--- config.mk ---
export PLATFORM = asap7
export DESIGN_NAME = uart_frame_rx
export DESIGN_NICKNAME = d
export VERILOG_FILES = /design/src/rtl/uart_pkg.sv /design/src/rtl/uart_byte_rx.sv /design/src/rtl/uart_frame_rx.sv
export SDC_FILE = /design/constraint.sdc
export NUM_CORES = 1
export LEC_CHECK = 0
export BUFFER_PORTS_ARGS = -buffer_cell BUFx4_ASAP7_75t_R
export CELL_PAD_IN_SITES_DETAIL_PLACEMENT = 0
export CELL_PAD_IN_SITES_GLOBAL_PLACEMENT = 1
export CORE_ASPECT_RATIO = 0.5
export CORE_MARGIN = 1
export CORE_UTILIZATION = 53
export CORNER = BC
export CTS_CLUSTER_DIAMETER = 30
export CTS_CLUSTER_SIZE = 30
export DETAILED_ROUTE_END_ITERATION = 16
export PLACE_DENSITY = 0.93
export SLEW_MARGIN = 20
export SYNTH_ARGS = -nofsm -noshare
export SYNTH_HDL_FRONTEND = slang
export SYNTH_SLANG_ARGS = --single-unit
--- constraint.sdc ---
# times in ps, capacitances in fF
create_clock -name clk -period 320 [get_ports clk]
set_input_delay 48 -clock clk [delete_from_list [all_inputs] [get_ports clk]]
set_output_delay 48 -clock clk [all_outputs]
set_load 10 [all_outputs]
--- src/rtl/uart_pkg.sv ---
// Constants and types shared by both ends of the measurement frame link.
// The channel field offsets are used by the transmitter and the receiver, so both pack frames the same way.
package uart_pkg;

    localparam int DEF_CLKS_PER_BIT = 434;
    localparam int FRAME_BYTES      = 16;
    localparam int CH_W             = 10;
    localparam int NUM_CH           = 4;
    localparam int DEC_BYTES        = 8;

    // Bit offset of each channel in the little-endian frame (byte k holds bits 8k+7..8k)
    localparam int CH0_OFF = 6;
    localparam int CH1_OFF = 22;
    localparam int CH2_OFF = 38;
    localparam int CH3_OFF = 54;

    typedef enum logic [1:0] {
        IDLE  = 2'd0,
        START = 2'd1,
        DATA  = 2'd2,
        STOP  = 2'd3
    } rx_state_e;

endpackage

--- src/rtl/uart_byte_rx.sv ---
// 8N1 byte receiver: RXD synchroniser, bit-timing counter and byte FSM.
// byte_done/byte_err are single-cycle strobes raised in the stop-bit sample cycle.
module uart_byte_rx
    import uart_pkg::*;
#(
    parameter int CLKS_PER_BIT = DEF_CLKS_PER_BIT
) (
    input  logic       clk,
    input  logic       rst_n,
    input  logic       rxd,
    output logic [7:0] rx_byte,
    output logic       byte_done,
    output logic       byte_err,
    output logic       line_idle
);

    localparam int               CNT_W   = $clog2(CLKS_PER_BIT);
    localparam logic [CNT_W-1:0] HALF_M1 = CNT_W'(CLKS_PER_BIT / 2 - 1);
    localparam logic [CNT_W-1:0] FULL_M1 = CNT_W'(CLKS_PER_BIT - 1);

    logic             sync1_r;
    logic             rxs_r;
    rx_state_e        state_r;
    rx_state_e        state_s;
    logic [CNT_W-1:0] cnt_r;
    logic [CNT_W-1:0] cnt_s;
    logic [2:0]       bit_r;
    logic [2:0]       bit_s;
    logic [7:0]       shift_r;
    logic [7:0]       shift_s;
    logic             armed_r;
    logic             armed_s;
    logic             done_s;
    logic             err_s;

    // Two-flop synchroniser for the asynchronous line; resets to the idle level
    always_ff @(posedge clk or negedge rst_n) begin
        if (!rst_n) begin
            sync1_r <= 1'b1;
            rxs_r   <= 1'b1;
        end else begin
            sync1_r <= rxd;
            rxs_r   <= sync1_r;
        end
    end

    // Byte FSM state and datapath registers
    always_ff @(posedge clk or negedge rst_n) begin
        if (!rst_n) begin
            state_r <= IDLE;
            cnt_r   <= '0;
            bit_r   <= 3'd0;
            shift_r <= 8'h00;
            armed_r <= 1'b0;
        end else begin
            state_r <= state_s;
            cnt_r   <= cnt_s;
            bit_r   <= bit_s;
            shift_r <= shift_s;
            armed_r <= armed_s;
        end
    end

    // Next-state logic; armed_r makes IDLE see a high line before accepting a start edge
    always_comb begin
        state_s = state_r;
        cnt_s   = cnt_r;
        bit_s   = bit_r;
        shift_s = shift_r;
        armed_s = armed_r;
        done_s  = 1'b0;
        err_s   = 1'b0;
        case (state_r)
            IDLE: begin
                cnt_s = '0;
                bit_s = 3'd0;
                if (rxs_r) begin
                    armed_s = 1'b1;
                end else if (armed_r) begin
                    state_s = START;
                end else begin
                    state_s = IDLE;
                end
            end
            START: begin
                if (cnt_r == HALF_M1) begin
                    cnt_s   = '0;
                    state_s = rxs_r ? IDLE : DATA;
                end else begin
                    cnt_s = cnt_r + CNT_W'(1);
                end
            end
            DATA: begin
                if (cnt_r == FULL_M1) begin
                    cnt_s   = '0;
                    shift_s = {rxs_r, shift_r[7:1]};
                    if (bit_r == 3'd7) begin
                        state_s = STOP;
                    end else begin
                        bit_s = bit_r + 3'd1;
                    end
                end else begin
                    cnt_s = cnt_r + CNT_W'(1);
                end
            end
            STOP: begin
                if (cnt_r == FULL_M1) begin
                    cnt_s   = '0;
                    state_s = IDLE;
                    if (rxs_r) begin
                        done_s = 1'b1;
                    end else begin
                        err_s   = 1'b1;
                        armed_s = 1'b0;
                    end
                end else begin
                    cnt_s = cnt_r + CNT_W'(1);
                end
            end
            default: begin
                state_s = IDLE;
                cnt_s   = '0;
                armed_s = 1'b0;
            end
        endcase
    end

    assign rx_byte   = shift_r;
    assign byte_done = done_s;
    assign byte_err  = err_s;
    assign line_idle = (state_r == IDLE) && rxs_r;

endmodule

--- src/rtl/uart_frame_rx.sv ---
// Frame receiver: collects NUM_BYTES bytes, delimits frames by line-idle timeout
// and unpacks the four 10-bit channel values from the first eight bytes.
module uart_frame_rx
    import uart_pkg::*;
#(
    parameter int CLKS_PER_BIT = DEF_CLKS_PER_BIT,
    parameter int NUM_BYTES    = FRAME_BYTES,
    parameter int IDLE_BITS    = 20
) (
    input  logic                           clk,
    input  logic                           rst_n,
    input  logic                           RXD,
    output logic [NUM_CH*CH_W-1:0]         ver_data,
    output logic                           ver_valid,
    output logic                           frame_err,
    output logic [$clog2(NUM_BYTES+1)-1:0] byte_idx
);

    localparam int               IDX_W      = $clog2(NUM_BYTES + 1);
    localparam int               BUF_AW     = $clog2(DEC_BYTES);
    localparam int               IDLE_LIMIT = IDLE_BITS * CLKS_PER_BIT;
    localparam int               IC_W       = $clog2(IDLE_LIMIT + 1);
    localparam logic [IDX_W-1:0] LAST_IDX   = IDX_W'(NUM_BYTES);
    localparam logic [IDX_W-1:0] DEC_IDX    = IDX_W'(DEC_BYTES);
    localparam logic [IC_W-1:0]  IDLE_MAX   = IC_W'(IDLE_LIMIT);
    localparam logic [IC_W-1:0]  IDLE_HIT   = IC_W'(IDLE_LIMIT - 1);

    logic [7:0]             rx_byte_s;
    logic                   byte_done_s;
    logic                   byte_err_s;
    logic                   line_idle_s;
    logic [IC_W-1:0]        idle_cnt_r;
    logic                   timeout_s;
    logic [7:0]             buf_r [DEC_BYTES];
    logic [DEC_BYTES*8-1:0] dec_s;
    logic [NUM_CH*CH_W-1:0] unpack_s;
    logic                   unused_fill_s;

    uart_byte_rx #(
        .CLKS_PER_BIT(CLKS_PER_BIT)
    ) u_byte_rx (
        .clk       (clk),
        .rst_n     (rst_n),
        .rxd       (RXD),
        .rx_byte   (rx_byte_s),
        .byte_done (byte_done_s),
        .byte_err  (byte_err_s),
        .line_idle (line_idle_s)
    );

    // Flatten the decoded bytes into frame bit order
    always_comb begin
        dec_s = '0;
        for (int i = 0; i < DEC_BYTES; i++) begin
            dec_s[i*8 +: 8] = buf_r[i];
        end
    end

    assign unpack_s = {dec_s[CH3_OFF +: CH_W], dec_s[CH2_OFF +: CH_W],
                       dec_s[CH1_OFF +: CH_W], dec_s[CH0_OFF +: CH_W]};

    // The low six bits of each even byte carry no channel data
    assign unused_fill_s = ^{dec_s[CH0_OFF-1:0], dec_s[CH1_OFF-1:CH0_OFF+CH_W],
                             dec_s[CH2_OFF-1:CH1_OFF+CH_W], dec_s[CH3_OFF-1:CH2_OFF+CH_W]};

    assign timeout_s = line_idle_s && (idle_cnt_r == IDLE_HIT);

    // Saturating idle-line counter, cleared whenever the byte FSM leaves idle
    always_ff @(posedge clk or negedge rst_n) begin
        if (!rst_n) begin
            idle_cnt_r <= '0;
        end else if (!line_idle_s) begin
            idle_cnt_r <= '0;
        end else if (idle_cnt_r != IDLE_MAX) begin
            idle_cnt_r <= idle_cnt_r + IC_W'(1);
        end else begin
            idle_cnt_r <= idle_cnt_r;
        end
    end

    // Frame assembly; the full-frame check sits first so a completed frame is
    // published the cycle after its last byte, and byte_done outranks the timeout
    always_ff @(posedge clk or negedge rst_n) begin
        if (!rst_n) begin
            ver_data  <= '0;
            ver_valid <= 1'b0;
            frame_err <= 1'b0;
            byte_idx  <= '0;
            for (int i = 0; i < DEC_BYTES; i++) begin
                buf_r[i] <= 8'h00;
            end
        end else begin
            ver_valid <= 1'b0;
            frame_err <= 1'b0;
            if (byte_idx == LAST_IDX) begin
                ver_valid <= 1'b1;
                ver_data  <= unpack_s;
                byte_idx  <= '0;
            end else if (byte_done_s) begin
                if (byte_idx < DEC_IDX) begin
                    buf_r[byte_idx[BUF_AW-1:0]] <= rx_byte_s;
                end
                byte_idx <= byte_idx + IDX_W'(1);
            end else if (byte_err_s) begin
                frame_err <= 1'b1;
                byte_idx  <= '0;
            end else if (timeout_s && (byte_idx != '0)) begin
                frame_err <= 1'b1;
                byte_idx  <= '0;
            end
        end
    end

endmodule

--- asap7_excerpts/config.mk ---
# From asap7/config.mk (excerpt)
# The design's config.mk overrides what is set with ?=.
export DONT_USE_CELLS          = *x1p*_ASAP7* *xp*_ASAP7*
export DONT_USE_CELLS          += SDF* ICG*
export IO_PLACER_H             ?= M4
export IO_PLACER_V             ?= M5
export PLACE_DENSITY ?= 0.60
export MIN_ROUTING_LAYER       ?= M2
export MIN_CLK_ROUTING_LAYER   ?= M4
export MAX_ROUTING_LAYER       ?= M7
--- asap7_excerpts/tech.lef ---
# From asap7/lef/asap7_tech_1x_201209.lef (excerpt)
LAYER M2
  TYPE ROUTING ;
  DIRECTION HORIZONTAL ;
  WIDTH 0.018 ;
  PITCH 0.045 0.036 ;
END M2
LAYER M3
  TYPE ROUTING ;
  DIRECTION VERTICAL ;
  PITCH 0.036 ;
  WIDTH 0.018 ;
END M3
LAYER M4
  TYPE ROUTING ;
  DIRECTION HORIZONTAL ;
  PITCH 0.048 ;
  WIDTH 0.024 ;
END M4
LAYER M5
  TYPE ROUTING ;
  DIRECTION VERTICAL ;
  PITCH 0.048 ;
  WIDTH 0.024 ;
END M5
LAYER M6
  TYPE ROUTING ;
  DIRECTION HORIZONTAL ;
  PITCH 0.064 ;
  WIDTH 0.032 ;
END M6
LAYER M7
  TYPE ROUTING ;
  DIRECTION VERTICAL ;
  PITCH 0.064 ;
  WIDTH 0.032 ;
  TYPE ROUTING ;
  DIRECTION VERTICAL ;
END M7
# From asap7/lef/asap7sc7p5t_28_R_1x_220121a.lef (excerpt)
SITE asap7sc7p5t
  CLASS CORE ;
  SIZE 0.054 BY 0.270 ;
END asap7sc7p5t
--- asap7_excerpts/setRC.tcl ---
# From asap7/setRC.tcl (excerpt)
# Resistance in kohm and capacitance in fF, per um of wire. Final timing uses extracted values instead.
set_layer_rc -layer M2 -resistance 4.62311E-02 -capacitance 1.84542E-01
set_layer_rc -layer M3 -resistance 3.63251E-02 -capacitance 1.53955E-01
set_layer_rc -layer M4 -resistance 2.03083E-02 -capacitance 1.89434E-01
set_layer_rc -layer M5 -resistance 1.93005E-02 -capacitance 1.71593E-01
set_layer_rc -layer M6 -resistance 1.18619E-02 -capacitance 1.76146E-01
set_layer_rc -layer M7 -resistance 1.25311E-02 -capacitance 1.47030E-01
set_wire_rc -signal -resistance 3.23151E-02 -capacitance 1.73323E-01
set_wire_rc -clock -resistance 5.13971E-02 -capacitance 1.44549E-01
--- asap7_excerpts/cells.lib ---
/* An excerpt, not the whole library; the values are those that the flow read. It holds, for a
   selection of cell families, the type with the most instances after synthesis of the first run.
   Some cells of the worst setup path after layout of the first run are included. Some of that
   path's arcs have their delay table, with only the index points near the path's slews and loads.
   Of an arc's conditions, only those that set its delay on the path are kept. Units and nominal
   conditions, the same in each file, are given once. Other cells, attributes and tables are
   omitted. */
/* asap7/lib/NLDM/asap7sc7p5t_AO_RVT_FF_nldm_211120.lib.gz */
library (asap7sc7p5t_AO_RVT_FF_nldm_211120) {
  delay_model : table_lookup;
  capacitive_load_unit (1,ff);
  leakage_power_unit : "1pW";
  time_unit : "1ps";
  voltage_unit : "1V";
  nom_temperature : 0;
  nom_voltage : 0.77;
  operating_conditions (PVT_0P77V_0C) {
    process : 1;
    temperature : 0;
    voltage : 0.77;
  }
  lu_table_template (delay_template_7x7_x1) {
    variable_1 : input_net_transition;
    variable_2 : total_output_net_capacitance;
  }
  cell (AOI21x1_ASAP7_75t_R) {
    area : 0.11664;
    pin (Y) {
      direction : output;
      function : "(!A1 * !B) + (!A2 * !B)";
      max_capacitance : 23.04;
      timing () {
        related_pin : "B";
        timing_sense : negative_unate;
        timing_type : combinational;
        when : "(A1 * !A2)";
        cell_rise (delay_template_7x7_x1) {
          index_1 ("5, 10, 20");
          index_2 ("0.36, 0.72, 1.44");
          values ( \
            "6.58224, 7.57425, 9.47029", \
            "8.05003, 9.04459, 10.9626", \
            "10.1169, 11.4443, 13.8547" \
          );
        }
      }
    }
    pin (A1) {
      direction : input;
      capacitance : 1.23979;
    }
    pin (A2) {
      direction : input;
      capacitance : 1.08977;
    }
    pin (B) {
      direction : input;
      capacitance : 1.24162;
    }
  }
}
/* asap7/lib/NLDM/asap7sc7p5t_INVBUF_RVT_FF_nldm_220122.lib.gz */
library (asap7sc7p5t_INVBUF_RVT_FF_nldm_211120) {
  cell (INVx1_ASAP7_75t_R) {
    area : 0.04374;
    leakage_power () {
      value : 32.6162;
    }
    pin (Y) {
      direction : output;
      function : "!A";
      max_capacitance : 46.08;
    }
    pin (A) {
      direction : input;
      capacitance : 0.683716;
    }
  }
}
/* asap7/lib/NLDM/asap7sc7p5t_SIMPLE_RVT_FF_nldm_211120.lib.gz */
library (asap7sc7p5t_SIMPLE_RVT_FF_nldm_250407) {
  lu_table_template (delay_template_7x7) {
    variable_1 : input_net_transition;
    variable_2 : total_output_net_capacitance;
  }
  cell (AND2x2_ASAP7_75t_R) {
    area : 0.08748;
    pin (Y) {
      direction : output;
      function : "(A * B)";
      max_capacitance : 92.16;
      timing () {
        related_pin : "B";
        timing_sense : positive_unate;
        timing_type : combinational;
        cell_fall (delay_template_7x7) {
          index_1 ("20, 40, 80, 160");
          index_2 ("1.44, 2.88");
          values ( \
            "18.7696, 20.9977", \
            "23.5796, 25.9486", \
            "30.38, 32.9329", \
            "40.1348, 43.0062" \
          );
        }
      }
    }
    pin (A) {
      direction : input;
      capacitance : 0.565527;
    }
    pin (B) {
      direction : input;
      capacitance : 0.577011;
    }
  }
  cell (NAND2x1_ASAP7_75t_R) {
    area : 0.08748;
    cell_leakage_power : 73.0228;
    leakage_power () {
      value : 73.0228;
    }
    pin (Y) {
      direction : output;
      function : "(!A) + (!B)";
      max_capacitance : 46.08;
    }
    pin (A) {
      direction : input;
      capacitance : 1.07898;
    }
    pin (B) {
      direction : input;
      capacitance : 1.08055;
    }
  }
  cell (OR4x1_ASAP7_75t_R) {
    area : 0.10206;
    pin (Y) {
      direction : output;
      function : "(A) + (B) + (C) + (D)";
      max_capacitance : 46.08;
      timing () {
        related_pin : "A";
        timing_sense : positive_unate;
        timing_type : combinational;
        cell_fall (delay_template_7x7) {
          index_1 ("40, 80");
          index_2 ("5.76, 11.52, 23.04");
          values ( \
            "46.0905, 60.2347, 87.1943", \
            "53.4889, 67.9403, 95.1434" \
          );
        }
      }
    }
    pin (A) {
      direction : input;
      capacitance : 0.65693;
    }
    pin (B) {
      direction : input;
      capacitance : 0.613645;
    }
    pin (C) {
      direction : input;
      capacitance : 0.612334;
    }
    pin (D) {
      direction : input;
      capacitance : 0.630443;
    }
  }
}
/* asap7/lib/NLDM/asap7sc7p5t_SEQ_RVT_FF_nldm_220123.lib */
library (asap7sc7p5t_SEQ_RVT_FF_nldm_220123) {
  lu_table_template (delay_template_7x7) {
    variable_1 : input_net_transition;
    variable_2 : total_output_net_capacitance;
  }
  cell (DFFASRHQNx1_ASAP7_75t_R) {
    area : 0.37908;
    leakage_power () {
      value : 190.671;
    }
    pin (QN) {
      direction : output;
      function : "IQN";
      max_capacitance : 46.08;
      timing () {
        related_pin : "CLK";
        timing_sense : non_unate;
        timing_type : rising_edge;
        cell_fall (delay_template_7x7) {
          index_1 ("5, 10, 20");
          index_2 ("1.44, 2.88, 5.76, 11.52");
          values ( \
            "40.4407, 46.7566, 56.3899, 71.9257", \
            "41.9779, 48.2945, 57.9249, 73.4601", \
            "44.7739, 51.0991, 60.73, 76.2625" \
          );
        }
      }
    }
    pin (CLK) {
      direction : input;
      capacitance : 0.503152;
    }
    pin (D) {
      direction : input;
      capacitance : 0.623429;
    }
    pin (RESETN) {
      direction : input;
      capacitance : 0.802909;
    }
    pin (SETN) {
      direction : input;
      capacitance : 1.16446;
    }
    ff (IQN,IQNN) {
      clear : "!SETN";
      clocked_on : "CLK";
      next_state : "!D";
      preset : "!RESETN";
    }
  }
}
Yosys cells after proc, flatten, opt, wreduce, memory -nomap -nowiden:

Cells that the tools add are included.

* add/sub/neg operators: 4
* $lt $le $gt $ge: 3
* equal/unequal tests: 18
* muxes and demuxes: 38
* bitwise logic cells: 2
* reduce and logical (&&, ||, !) cells: 15

Operator list (number)
* 64-bit bitwise mux: 1
* 14-bit 2-to-1 mux: 2
* 9-bit one-hot mux with 3 select lines: 1
* 8-bit demux with 3-bit select: 1
* 5-bit 2-to-1 mux: 4
* 9-bit 2-to-1 mux: 2
* 1-bit 2-to-1 mux: 15
* 14-bit by 1-bit adder with 14-bit output (second input constant): 1
* 14-bit == test (second input constant): 1
* 14-bit != test (second input constant): 1
* 2-bit 2-to-1 mux: 6
* 2-bit by 1-bit != test with 1-bit output (second input constant): 6
* 9-bit by 1-bit adder with 9-bit output (second input constant): 1
* 9-bit by 8-bit == test with 1-bit output (second input constant): 1
* 9-bit == test (second input constant): 1
* 8-bit 2-to-1 mux: 1
* 2-bit one-hot mux with 4 select lines: 1
* 3-bit 2-to-1 mux: 2
* 2-bit != test (second input constant): 3
* 3-bit one-hot mux with 2 select lines: 1
* 3-bit AND reduction: 2
* 5-bit by 1-bit adder with 5-bit output (second input constant): 1
* 5-bit == test (second input constant): 1
* 5-bit by 4-bit less-than comparator with 1-bit output (second input constant): 1
* other kinds (18): 23

* register bits after elaboration: 150
* input port bits: 3
* output and inout bits: 47
* logic and storage cells: 100

Longest topological paths before layout:

Gate-level depths: netlist of the first run.

* word-level depth: 8
* gate-level depth with buffers: 7
* gate-level depth less buffers: 6

Modules after synthesis:

From an unflattened synthesis of the first run, not the netlist that was laid out.

* cells, all modules: 543
* area, all modules: 84.899 sq um

By module, submodules not included
* uart_frame_rx: times used 1, cells each 418, area each 66.426 sq um, seq. area each 38.287 sq um
* uart_byte_rx: times used 1, cells each 125, area each 18.473 sq um, seq. area each 9.477 sq um

Least setup slack after synthesis of the first run:

No wires, ideal clock.

* path kind: flip-flop to flip-flop
* start point: register byte_idx[4]
* end point: register ver_data[0]
* library setup time: 14.8 ps
* arrival: 205.9 ps
* data required time: 305.2 ps
* setup slack: 99.3 ps
* stages on the path, launching flop included: 7
* path buffers: 1
* clock period less this slack: 220.7 ps
* cell sequence: DFFASRHQNx1 INVx1 NAND2x1 INVx1 BUFx2 NAND2x1 OA21x2

* word-level cells in the longest chain between the ends: 1

Ends and longest elaborated chain
* from (decl): RTL line uart_frame_rx.sv:16 `output logic [$clog2(NUM_BYTES+1)-1:0] byte_idx`
* from (signal assigned): RTL line uart_frame_rx.sv:103 `byte_idx <= byte_idx + IDX_W'(1);`
* 5-bit == test: RTL line uart_frame_rx.sv:95 `if (byte_idx == LAST_IDX) begin`
* to (signal assigned): RTL line uart_frame_rx.sv:97 `ver_data <= unpack_s;`
* to (decl): RTL line uart_frame_rx.sv:13 `output logic [NUM_CH*CH_W-1:0] ver_data,`

Every way passes these cells.
A chain may end at the register's enable or synchronous reset.

Worst setup path in the final report of the first run:

* start point: register u_byte_rx.cnt_r[5]
* end point: register buf_r[20] (netlist name)

* word-level cells in the longest chain between the ends: 4

Ends and longest elaborated chain
* from (decl): RTL line uart_byte_rx.sv:25 `logic [CNT_W-1:0] cnt_r;`
* from (signal assigned): RTL line uart_byte_rx.sv:57 `cnt_r <= cnt_s;`
* 9-bit == test: RTL line uart_byte_rx.sv:107 `if (cnt_r == FULL_M1) begin`
* 1-bit 2-to-1 mux: RTL line uart_byte_rx.sv:107
* 1-bit 2-to-1 mux: RTL line uart_byte_rx.sv:73 `case (state_r)`
* 3-bit AND reduction (no line)
* to (signal, indexed assignment): RTL line uart_frame_rx.sv:101 `buf_r[byte_idx[BUF_AW-1:0]] <= rx_byte_s;`
* to (decl): RTL line uart_frame_rx.sv:34 `logic [7:0] buf_r [DEC_BYTES];`

Every way passes these cells.

Use of the excerpt's cells after synthesis of the first run:

Cells by type
* DFFASRHQNx1: number 126, area of all instances 47.764 sq um
* NAND2x1: number 83, area of all instances 7.261 sq um
* INVx1: number 66, area of all instances 2.887 sq um
* AND2x2: number 36, area of all instances 3.149 sq um
* AOI21x1: number 31, area of all instances 3.616 sq um
* OR4x1: number 10, area of all instances 1.021 sq um
* types not in the excerpt (23): number 200, area of all instances 19.523 sq um
* total: number 552, area of all instances 85.220 sq um

Cell delays on the worst setup path of the routed design of the first run:

With extracted wires. A load is pins plus wire; the timer also models wire resistance, so a delay can differ from the table's value at that load.

* path kind: flip-flop to flip-flop
* clock arrival at the launching flip-flop: 63.0 ps

Arc by arc
* DFFASRHQNx1: arc CLK to QN, transitions rise to fall, input wire delay 0.0 ps, slew at the input 12.7 ps, output load 4.44 fF, cell delay 54.0 ps
* OR2x2: arc A to Y, transitions fall to fall, input wire delay 0.6 ps, slew at the input 36.4 ps, output load 0.69 fF, cell delay 21.5 ps
* OR5x1: arc E to Y, transitions fall to fall, input wire delay 0.1 ps, slew at the input 6.7 ps, output load 10.96 fF, cell delay 59.5 ps
* OR4x1: arc A to Y, transitions fall to fall, input wire delay 4.6 ps, slew at the input 68.4 ps, output load 8.50 fF, cell delay 57.1 ps
* AND2x2: arc B to Y, transitions fall to fall, input wire delay 2.0 ps, slew at the input 52.3 ps, output load 1.36 fF, cell delay 25.5 ps
* AOI21x1: arc B to Y, transitions fall to rise, input wire delay 0.1 ps, slew at the input 8.5 ps, output load 0.68 fF, cell delay 8.5 ps

* arrival: 296.5 ps
* data required time: 364.6 ps
* setup slack: 68.1 ps

==> key figures, run 1 <==
Clocking
  • Cts repair resizes: 0
  • CTS buffer count: 17
  • CTS tree: done
  • Post-CTS Setup Bufs: 0
  • CTS H-tree lvls: 4
  • Reg clk slew, reported paths: ~13 ps
  • Clock Path Buffers: 2
  • Worst-skew pair later-pin latency: between 60 and 70 ps
  • Sink Count: 126
  • CTS root buf: BUFx4

Routing
  • WL final: between 1 and 1.5 mm
  • Detail-routed net length per standard cell: between 1.5 and 2 um
  • Drt first-iter violations: between 100 and 150
  • Final ANT Viol Nets: 0
  • Iteration count of the initial detailed-routing pass: 3
  • # DRC: 0
  • Mean number of vias per cell: around 6.7
  • Vias after detailed routing: about 5300

Floorplanning
  • Core Rows: 32
  • Die Ht: roughly 11 um
  • Top Ports: 50
  • Core area: between 150 and 200 um2
  • Die ar.: about 220 um2
  • Starting Density: a little under three fifths
  • Die Wd: around 20 um

Final layout
  • Commonest cells after routing, fill and taps aside: DFFASRHQNx1 (126), TIEHIx1 (126), NAND2x1 (83)
  • Antenna Cells: 0
  • Fin nets: 720
  • Area delta synth->final: 19.1%
  • Layout cell share with drive strength beyond 1: between 20% and 30%

Timing
  • F_max: a little under 4000 MHz
  • Setup ws final: about 68 ps
  • Slew @ Worst Pin: ~210 ps
  • Max-slew headroom: approximately a third
  • Tmin final: 252 ps
  • Final Slew Violations: 0
  • Final setup vio count: 0
  • Crit share post-route: 78.7%
  • Final hold vios: 0
  • Setup TNS: 0 ps
  • Unrepaired setup endpoints after global routing: no
  • Post-Route Skew: about 7.6 ps

Flow run
  • Max cap viols: 0

GRT
  • GRT Residual Overflow: 0
  • Largest net degree at the start of global routing: slightly below 90
  • First-pass GRT wire length: 2.29 mm
  • GRT Total Usage: 8.04%
  • Vias in the first global route: just under 5000

Critical path
  • Startpoint types: register
  • FF-to-FF setup slack: about 68 ps
  • Reg-to-reg endpoint: buf_r[20]$_DFFE_PN0P_
  • CP endpoint kind: register
  • CP Data Required Time: around 360 ps
  • R2r startpoint: u_byte_rx.cnt_r[5]$_DFF_PN0_
  • Worst-path maximum fanout: 11
  • R2r worst-path depth: 5
  • Crit-path cells: OR2x2, OR5x1, OR4x1, AND2x2, AOI21x1
  • CP arrival: a little under 300 ps
  • Slowest stage delay, CP: roughly 60 ps
  • Worst path slowest cell: OR5x1
  • CP Class: register to register

Yosys
  • Yosys warnings: 1
  • Mean Syn Cell Area: around 0.15 um2
  • Register area share after synthesis: a little under three fifths
  • Yosys reg bits: 126
  • Post-synth cell types: 29
  • Post-Syn Area: between 80 and 90 um2
  • Gate Count Post-Synth: about 550

Pwr
  • LEAKAGE: roughly 0.052 uW
  • Sw frac: around 34%
  • Combinational share of power: a little over 7%
  • Int Pwr: just over 700 uW
  • Clk pwr share: approximately 59%
  • Power Density: roughly 11000 nW/um2
  • Maximum vdd ir drop: roughly 4.4 mV
  • Sequential share of power: approximately a third
  • Net switching power: between 300 and 400 uW

Placement
  • Detail Placement HPWL: 953 um
  • Port Buf Inserts: 49
  • Setup WS pre-CTS: around 78 ps
  • Routability congestion estimate: approximately 0.56

Run status
  • Status: finished, final reports clean

Hold path
  • Hold WC Path Type: primary input to async pin
-- through the flow --
| stage | cells | power, uW | cell area [um2] | hold WS [ps] | util (%) |
|---|---|---|---|---|---|
| 2_1_floorplan | 677 | 438 | 90.7 | 22.2 | - |
| 3_3_place_gp | 760 | 452 | 95.4 | 31.7 | 61.8 |
| 3_5_place_dp | 760 | 452 | 95.4 | 32.6 | 61.8 |
| 4_1_cts | 793 | 1100 | 101 | 0.249 | 65.7 |
| 5_1_grt | 794 | 1130 | 102 | 6.39 | 65.7 |
| 6_report | 794 | 1090 | 102 | 0.957 | 65.7 |
-- power by group through the flow --
| stage | sequential [uW] | clock [uW] | combinational, uW |
|---|---|---|---|
| floorplan | 362 | 0 | 75.7 |
| global placement | 374 | 0 | 77.9 |
| detailed placement | 374 | 0 | 78.2 |
| CTS | 366 | 654 | 78.8 |
| global route | 367 | 674 | 84.4 |
| finish | 366 | 650 | 79.1 |
-- state kept, by name, summed over array words and instances, names as in the netlist --
register / count
ver_data: 40
u_byte_rx.state_r: 2
buf_r: 40
u_byte_rx.cnt_r: 9
u_byte_rx.bit_r: 3
u_byte_rx.armed_r: 1
idle_cnt_r: 14
u_byte_rx.sync1_r: 1
byte_idx: 5
frame_err: 1
u_byte_rx.rx_byte: 8
u_byte_rx.rxs_r: 1
ver_valid: 1
-- cells in the mapped netlist --
library cell / count / area share, %
AND2x2: 36 / 3.7
AND2x4: 1 / 0.17
AND3x1: 22 / 2.3
AND4x1: 9 / 1.1
AND5x1: 3 / 0.41
AO21x1: 6 / 0.62
AOI21x1: 31 / 4.2
AOI22x1: 1 / 0.17
BUFx2: 29 / 2.5
BUFx3: 6 / 0.62
DFFASRHQNx1: 126 / 56
INVx1: 66 / 3.4
NAND2x1: 83 / 8.5
NOR2x1: 6 / 0.62
NOR3x1: 2 / 0.38
OA211x2: 1 / 0.14
OA21x2: 60 / 7.2
OAI21x1: 12 / 1.6
OAI22x1: 1 / 0.17
OR2x2: 9 / 0.92
OR2x4: 1 / 0.14
OR3x1: 16 / 1.6
OR3x2: 1 / 0.12
OR3x4: 3 / 0.46
OR4x1: 10 / 1.2
OR5x1: 5 / 0.68
TIEHIx1: 1 / 0.051
XNOR2x1: 1 / 0.21
XOR2x2: 4 / 0.75
-- final cells by class --
| type | instances | area, um2 |
|---|---|---|
| repair buffers | 56 | 5.64 |
| clock inverters | 14 | 2.36 |
| fillers | 790 | 52.9 |
| tie cells | 126 | 5.51 |
| well taps | 64 | 1.87 |
| multi-input cells | 324 | 31.9 |
| clock buffers | 18 | 3.60 |
| inverters | 66 | 2.90 |
| flip-flops and latches | 126 | 47.8 |
-- repair_timing --
| item | in CTS | in global routing |
|---|---|---|
| endpoints found under the setup margin | 0 | 0 |
| hold buffers | 1 | 1 |
| endpoints found under the hold margin | 1 | 1 |
-- layer usage --
| metal | global-route usage, % | routed length (um) |
|---|---|---|
| M7 | 0 | 0 |
| M6 | 0 | 0 |
| M5 | 1.88 | 34 |
| M4 | 2.43 | 132 |
| M3 | 15.7 | 689 |
| M2 | 19.5 | 539 |
-- worst max path at each step --
stage | startpoint | to | slack (ps) | depth (start not counted)
2_1_floorplan | byte_idx[4]$_DFFE_PN0P_ | ver_data[0]$_DFFE_PN0P_ | 99 | 6
3_3_place_gp | byte_idx[1]$_DFFE_PN0P_ | ver_data[32]$_DFFE_PN0P_ | 80 | 5
3_5_place_dp | u_byte_rx.cnt_r[5]$_DFF_PN0_ | buf_r[21]$_DFFE_PN0P_ | 78 | 5
4_1_cts | u_byte_rx.cnt_r[5]$_DFF_PN0_ | buf_r[34]$_DFFE_PN0P_ | 72 | 5
5_1_grt | u_byte_rx.cnt_r[5]$_DFF_PN0_ | buf_r[37]$_DFFE_PN0P_ | 62 | 5
6_report | u_byte_rx.cnt_r[5]$_DFF_PN0_ | buf_r[20]$_DFFE_PN0P_ | 68 | 5
-- logic make-up after synthesis --
logic type / synth area share (%)
and+or+nand+nor: 22.3
DFF: 56.0
xor gates and xnor gates: 0.958
other: 0.0513
buffers and inverters: 6.48
AOI/OAI and AO/OA: 14.2
-- critical path: cells and delay by family, from the launching register on --
kind | cells | cell delay (ps)
simple gates | 4 | 164
flops | 1 | 54
compound gates | 1 | 8
(Power assumes the default switching activity.)
==> run 2: changes to the inputs <==
--- a/config.mk
+++ b/config.mk
@@ -10,12 +10,12 @@
 export CELL_PAD_IN_SITES_GLOBAL_PLACEMENT = 1
 export CORE_ASPECT_RATIO = 0.5
 export CORE_MARGIN = 1
-export CORE_UTILIZATION = 53
+export CORE_UTILIZATION = 50
 export CORNER = BC
 export CTS_CLUSTER_DIAMETER = 30
 export CTS_CLUSTER_SIZE = 30
 export DETAILED_ROUTE_END_ITERATION = 16
-export PLACE_DENSITY = 0.93
+export PLACE_DENSITY = 0.89
 export SLEW_MARGIN = 20
 export SYNTH_ARGS = -nofsm -noshare
 export SYNTH_HDL_FRONTEND = slang
==> constraint.sdc (replaced) <==
# times in ps, capacitances in fF
create_clock -name clk -period 240 [get_ports clk]
set_input_delay 36 -clock clk [delete_from_list [all_inputs] [get_ports clk]]
set_output_delay 36 -clock clk [all_outputs]
set_load 10 [all_outputs]
==> run 2 against run 1 <==
- register-to-register slack lost 50 ps
- highest routed layer unchanged
- largest power group unchanged
- sequential cell count did not move
- final area grew 1.1%
- clock skew decreased by 2.2 ps
- sequential power increased by 29%
- die area is 5.1% higher
- critical path depth shrank 3
- total power grew 30%
- global-route usage rose by 0.095 points
- non-clock buffer count rose by 22
- sequential share of layout area shrank 0.53 points
- first-iteration DRC count grew 80%
==> key figures, run 2 (synthesized netlist as in run 1, its figures left out) <==
Run status
  • Status: finished, final reports clean

Final layout
  • Layout cell share with drive strength beyond 1: 30.2% (+2.1 points)
  • Regs by FF count: buf_r: 40 flops, ver_data: 40 flops, idle_cnt_r: 14 flops
  • Area delta synth->final: 20.5%
  • Layout Cell Area excl Fill: 103 um2 (+1.1%)
  • Finished Layout Cells: 818 (+3.0%)
  • Commonest cells after routing, fill and taps aside: DFFASRHQNx1 (126), TIEHIx1 (126), NAND2x1 (83)
  • Fin nets: 742 (+3.1%)
  • Antenna Cells: 0 (unchanged)

Pwr
  • Int Pwr: 946 uW (+31%)
  • Net switching power: 477 uW (+28%)
  • Clk pwr share: 57.0% (-2.4 points)
  • Sw frac: 33.5% (-0.42 points)
  • LEAKAGE: 0.0550 uW (+4.9%)
  • Maximum vdd ir drop: 5.28 mV (+20%)
  • Sequential share of power: 33.1% (-0.3 points)
  • Combinational share of power: 9.9% (+2.7 points)
  • Power Density: 13900 nW/um2 (+29%)

Timing
  • Crit share post-route: between 90 and 100%
  • Setup TNS: 0 ps (unchanged)
  • Unrepaired setup endpoints after global routing: no
  • Tmin final: 232 ps
  • Slew @ Worst Pin: 78.0 ps (-136 ps)
  • Setup ws final: 7.95 ps (-60.2 ps)
  • Final setup vio count: 0 (unchanged)
  • Max-slew headroom: 75.6% (+43 points)
  • Final hold vios: 0 (unchanged)
  • Post-Route Skew: 5.39 ps (-2.20 ps)
  • Final Slew Violations: 0 (unchanged)
  • F_max: 4310 MHz

Routing
  • Iteration count of the initial detailed-routing pass: 3 (unchanged)
  • WL final: 1.43 mm (+2.2%)
  • M3 WL: 704 um (+2.2%)
  • Detail-routed net length per standard cell: 1.74 um (-0.78%)
  • Final ANT Viol Nets: 0 (unchanged)
  • Drt first-iter violations: 200 (+80%)
  • Mean number of vias per cell: 6.54 (-2.9%)
  • M4 WL: 116 um (-12%)
  • Vias after detailed routing: 5346 (unchanged)
  • # DRC: 0 (unchanged)
  • M2 wire length: 572 um (+6.1%)

Floorplanning
  • Die ar.: 230 um2 (+5.1%)
  • Top Ports: 50 (unchanged)
  • Die Ht: 11.2 um (+2.4%)
  • Core Rows: 33 (+3.1%)
  • Core area: 164 um2 (+6.2%)
  • Die Wd: 20.5 um (+2.7%)
  • Starting Density: 51.9% (-3.2 points)

Placement
  • Routability congestion estimate: 0.555 (about the same)
  • Setup WS pre-CTS: 23.2 ps (-55.1 ps)
  • Placed Area: 97.5 um2 (+2.1%)
  • Port Buf Inserts: 49 (unchanged)
  • Detail Placement HPWL: 992 um (+4.1%)
  • Inst Count DP: 782 (+2.9%)

Clocking
  • CTS buffer count: 17 (unchanged)
  • CTS H-tree lvls: 4 (unchanged)
  • Worst-skew pair later-pin latency: 63 ps (about the same)
  • Sink Count: 126 (unchanged)
  • Clock Path Buffers: 2 (unchanged)
  • CTS tree: done
  • CTS root buf: BUFx4
  • Reg clk slew, reported paths: 11 ps (-2 ps)

GRT
  • GRT Residual Overflow: 0 (unchanged)
  • Vias in the first global route: 4954 (+2.8%)
  • GRT Total Usage: 8.13% (+0.095 points)
  • First-pass GRT wire length: 2.38 mm (+3.8%)
  • Largest net degree at the start of global routing: 43 (-52%)

Critical path
  • CP endpoint kind: output port
  • CP Data Required Time: 204 ps (-161 ps)
  • CP Class: register to output port
  • Crit-path cells: INVx1, BUFx4
  • Worst path slowest cell: DFFASRHQNx1
  • Cell family with most CP delay: buffers and inverters
  • Startpoint types: register
  • Buf+Inv Stages, Crit Path: 2 (+2)
  • Worst-path maximum fanout: 8 (-3)
  • CP arrival: 196 ps (-100 ps)
  • Slowest stage delay, CP: 63 ps (+3 ps)

Flow run
  • Max cap viols: 0 (unchanged)

Hold path
  • Hold WC Path Type: primary input to register
run 2: changes by cell type in the layout (fill, tap and decap cells not counted), moves of 2 or more:
cell          previous run  this run
BUFx2                    2         5
BUFx3                    4        20
BUFx6f                   1         5
CKINVDCx6p67             4         0
INVx4                    0         4
INVx5                    8         6
run 2: area by class of cell:
cell class,instances,area (um2)
fillers,860,61.4
flip-flops and latches,126,47.8
multi-input cells,324,31.9
repair buffers,78,7.77
tie cells,126,5.51
clock buffers,18,3.44
inverters,66,2.90
well taps,66,1.92
clock inverters,14,1.50
run 2: power groups by stage:
stage | Sequential [uW] | Combinational, uW | Clock [uW]
after floorplan | 483 | 101 | 0
after global placement | 482 | 138 | 0
after detailed placement | 483 | 138 | 0
after CTS | 472 | 140 | 816
after global routing | 472 | 149 | 844
final | 472 | 140 | 811
run 2: path summary, 6_finish.rpt:
| check | start | endpoint | slack (ps) | cells past startpoint |
|---|---|---|---|---|
| worst min-delay path | RXD | u_byte_rx.sync1_r$_DFF_PN1_ | 3 | 3 |
| worst min register to register | u_byte_rx.sync1_r$_DFF_PN1_ | u_byte_rx.rxs_r$_DFF_PN1_ | 31 | 1 |
| worst max register to register | u_byte_rx.cnt_r[8]$_DFF_PN0_ | buf_r[3]$_DFFE_PN0P_ | 18 | 5 |
| min in group asynchronous | rst_n | u_byte_rx.cnt_r[2]$_DFF_PN0_ | 11 | 3 |
| max in group asynchronous | rst_n | ver_data[25]$_DFFE_PN0P_ | 160 | 4 |
| worst max-delay path | byte_idx[0]$_DFFE_PN0P_ | byte_idx[0] | 8 | 2 |
run 2: repair_timing:
item	CTS	global route
hold buffers	3	1
setup buffers	0	0
endpoints found under the hold margin	37	1
gates resized for setup	0	0
run 2: worst register-to-register path, stage by stage, from the launching register on:
cell and delay (ps):
DFFASRHQNx1 43, OR2x2 19, OR5x1 52, OR4x1 55, AND2x2 28, AOI21x1 9
run 2: per-layer routing:
layer / vias up / part of all wire (%) / global-route usage [%]
M7: - / 0 / 0
M3: 247 / 49 / 16.1
M1: 2033 / - / -
M5: 0 / 2.2 / 2.13
M4: 48 / 8.1 / 2.41
M6: 0 / 0 / 0
M2: 3018 / 40 / 19.4
run 2: through the flow:
stage	power, uW	utilization, %	hold WS, ps
after floorplan	584	-	10.2
after global placement	620	59.4	31.2
after detailed placement	620	59.4	31.1
after CTS	1430	62.6	0.495
after global routing	1470	62.6	0.0667
final	1420	62.6	2.77
==> run 3: changes to the inputs <==
==> constraint.sdc (replaced) <==
# times in ps, capacitances in fF
create_clock -name clk -period 230 [get_ports clk]
set_input_delay 34.5 -clock clk [delete_from_list [all_inputs] [get_ports clk]]
set_output_delay 34.5 -clock clk [all_outputs]
set_load 10 [all_outputs]
==> run 3 against run 2 <==
- sequential share of layout area shrank 0.44 points
- non-clock buffer count rose by 7
- die area unchanged
- total power grew 12%
- critical path type is now register to register
==> key figures, run 3 (synthesized netlist as in run 1, its figures left out) <==
Routing
  • M2 wire length: 555 um (-3.0%)
  • WL final: 1.45 mm (+1.8%)
  • Final ANT Viol Nets: 0 (unchanged)
  • # DRC: 0 (unchanged)
  • M3 WL: 736 um (+4.5%)
  • Detail-routed net length per standard cell: 1.76 um (+0.96%)
  • Mean number of vias per cell: 6.62 (+1.3%)
  • Vias after detailed routing: 5464 (+2.2%)
  • Drt first-iter violations: 130 (-35%)
  • M4 WL: 124 um (+6.9%)
  • Iteration count of the initial detailed-routing pass: 3 (unchanged)

Clocking
  • Reg clk slew, reported paths: 11 ps (about the same)
  • Sink Count: 126 (unchanged)
  • Post-CTS Setup Bufs: 0 (unchanged)
  • CTS tree: done
  • CTS buffer count: 17 (unchanged)
  • Worst-skew pair later-pin latency: 61 ps (about the same)
  • Clock Path Buffers: 2 (unchanged)
  • CTS H-tree lvls: 4 (unchanged)
  • CTS root buf: BUFx4

Critical path
  • CP Class: register to register
  • Slowest stage delay, CP: 55 ps (-8 ps)
  • R2r startpoint: u_byte_rx.cnt_r[8]$_DFF_PN0_
  • Worst-path maximum fanout: 10 (+2)
  • R2r worst-path depth: 5 (unchanged)
  • CP arrival: 269 ps (+73 ps)
  • Startpoint types: register
  • FF-to-FF setup slack: 6 ps (-12 ps)
  • Worst path slowest cell: OR4x1
  • Cell family with most CP delay: simple AND/OR/NAND/NOR gates
  • CP Data Required Time: 275 ps (+71 ps)
  • Reg-to-reg endpoint: buf_r[48]$_DFFE_PN0P_
  • Buf+Inv Stages, Crit Path: 0 (-2)
  • CP endpoint kind: register
  • Crit-path cells: OR2x2, OR5x1, OR4x1, AND2x2, AOI21x1

GRT
  • First-pass GRT wire length: 2.42 mm (+1.6%)
  • GRT Residual Overflow: 0 (unchanged)
  • Largest net degree at the start of global routing: 67 (+56%)
  • GRT Total Usage: 8.22% (+0.085 points)
  • Vias in the first global route: 5101 (+3.0%)

Floorplanning
  • Core Rows: 33 (unchanged)
  • Die Ht: 11.2 um (unchanged)
  • Core area: 164 um2 (unchanged)
  • Starting Density: 51.9% (unchanged)
  • Die Wd: 20.5 um (unchanged)
  • Die ar.: 230 um2 (unchanged)
  • Top Ports: 50 (unchanged)

Timing
  • Hold slack: 7.78 ps (+5.01 ps)
  • Post-Route Skew: 4.03 ps (-1.36 ps)
  • Final Slew Violations: 0 (unchanged)
  • Final hold vios: 0 (unchanged)
  • Crit share post-route: a little over nine tenths
  • Unrepaired setup endpoints after global routing: no
  • Max-slew headroom: 46.8% (-29 points)
  • Slew @ Worst Pin: 170 ps (+92.1 ps)
  • Setup TNS: 0 ps (unchanged)
  • F_max: ~4500 MHz
  • Tmin final: about 220 ps
  • Setup ws final: 6.05 ps (-1.91 ps)
  • Final setup vio count: 0 (unchanged)

Pwr
  • Combinational share of power: 9.6% (-0.3 points)
  • Net switching power: 476 uW (-0.34%)
  • Clk pwr share: 59.7% (+2.7 points)
  • Maximum vdd ir drop: 6.48 mV (+23%)
  • Int Pwr: 1120 uW (+19%)
  • Sw frac: 29.7% (-3.8 points)
  • Power Density: 15400 nW/um2 (+11%)
  • Final Power: 1600 uW (+12%)
  • Sequential share of power: 30.7% (-2.4 points)
  • LEAKAGE: 0.0564 uW (+2.6%)

Placement
  • Routability congestion estimate: 0.564 (+1.5%)
  • Port Buf Inserts: 49 (unchanged)
  • Setup WS pre-CTS: 12.1 ps (-11.1 ps)
  • Detail Placement HPWL: 1.03 mm (+4.2%)

Flow run
  • Max cap viols: 0 (unchanged)

Final layout
  • Fillers: 865 (+0.58%)
  • Regs by FF count: buf_r: 40 flops, ver_data: 40 flops, idle_cnt_r: 14 flops
  • Layout cell share with drive strength beyond 1: 30.8% (+0.64 points)
  • Final core utilization: 63.2% (+0.60 points)
  • Fin nets: 749 (+0.94%)
  • Antenna Cells: 0 (unchanged)
  • Area delta synth->final: 21.7%
  • Commonest cells after routing, fill and taps aside: DFFASRHQNx1 (126), TIEHIx1 (126), NAND2x1 (83)

Run status
  • Status: finished, final reports clean

Hold path
  • Hold WC Path Type: primary input to async pin
## run 3: worst max-delay path by stage
stage                                             from                 endpoint  slack, ps  depth (start not counted)
after global placement    u_byte_rx.cnt_r[8]$_DFF_PN0_    buf_r[21]$_DFFE_PN0P_         13                          6
after floorplan                byte_idx[4]$_DFFE_PN0P_  ver_data[0]$_DFFE_PN0P_          9                          6
after CTS                 u_byte_rx.cnt_r[8]$_DFF_PN0_    buf_r[48]$_DFFE_PN0P_          9                          5
after detailed placement  u_byte_rx.cnt_r[8]$_DFF_PN0_    buf_r[21]$_DFFE_PN0P_         12                          6
final                     u_byte_rx.cnt_r[8]$_DFF_PN0_    buf_r[48]$_DFFE_PN0P_          6                          5
after global routing      u_byte_rx.cnt_r[5]$_DFF_PN0_    buf_r[19]$_DFFE_PN0P_          2                          5
## run 3: metrics by stage
| stage | instances | cell area [um2] |
|---|---|---|
| 6_report | 825 | 104 |
| 5_1_grt | 825 | 104 |
| 4_1_cts | 825 | 104 |
| 3_5_place_dp | 786 | 97.7 |
| 3_3_place_gp | 786 | 97.7 |
| 2_1_floorplan | 677 | 90.7 |
## run 3: repair_timing
| action | 4_1_cts | 5_1_grt |
|---|---|---|
| hold buffers | 7 | 0 |
| endpoints found under the hold margin | 26 | 0 |
| resized for setup | 0 | 0 |
## run 3: layer usage
layer / part of all wire [%] / GRT usage (%)
M7: 0 / 0
M5: 2.4 / 2.32
M2: 38 / 19.0
M4: 8.5 / 2.34
M3: 51 / 16.7
M6: 0 / 0
## run 3: power by group through the flow
stage	clock (uW)	sequential, uW	combinational (uW)
floorplan	0	504	105
global placement	0	502	149
detailed placement	0	502	150
CTS	962	492	153
global route	988	492	162
finish	955	491	154
## run 3: final cells by class
class	count	area (um2)	area share (%)
Sequential cell	126	47.8	46.1
Multi-Input combinational cell	324	31.9	30.8
Timing Repair Buffer	85	8.22	7.93
Tie cell	126	5.51	5.31
Clock buffer	23	4.65	4.49
Inverter	66	2.90	2.80
Tap cell	66	1.92	1.86
Clock inverter	9	0.831	0.801
## run 3: worst reg2reg max path, stage by stage, from the launching register on
cell and delay [ps]:
DFFASRHQNx1 41, OR2x2 19, OR5x1 55, OR4x1 57
AND2x2 28, AOI21x1 9
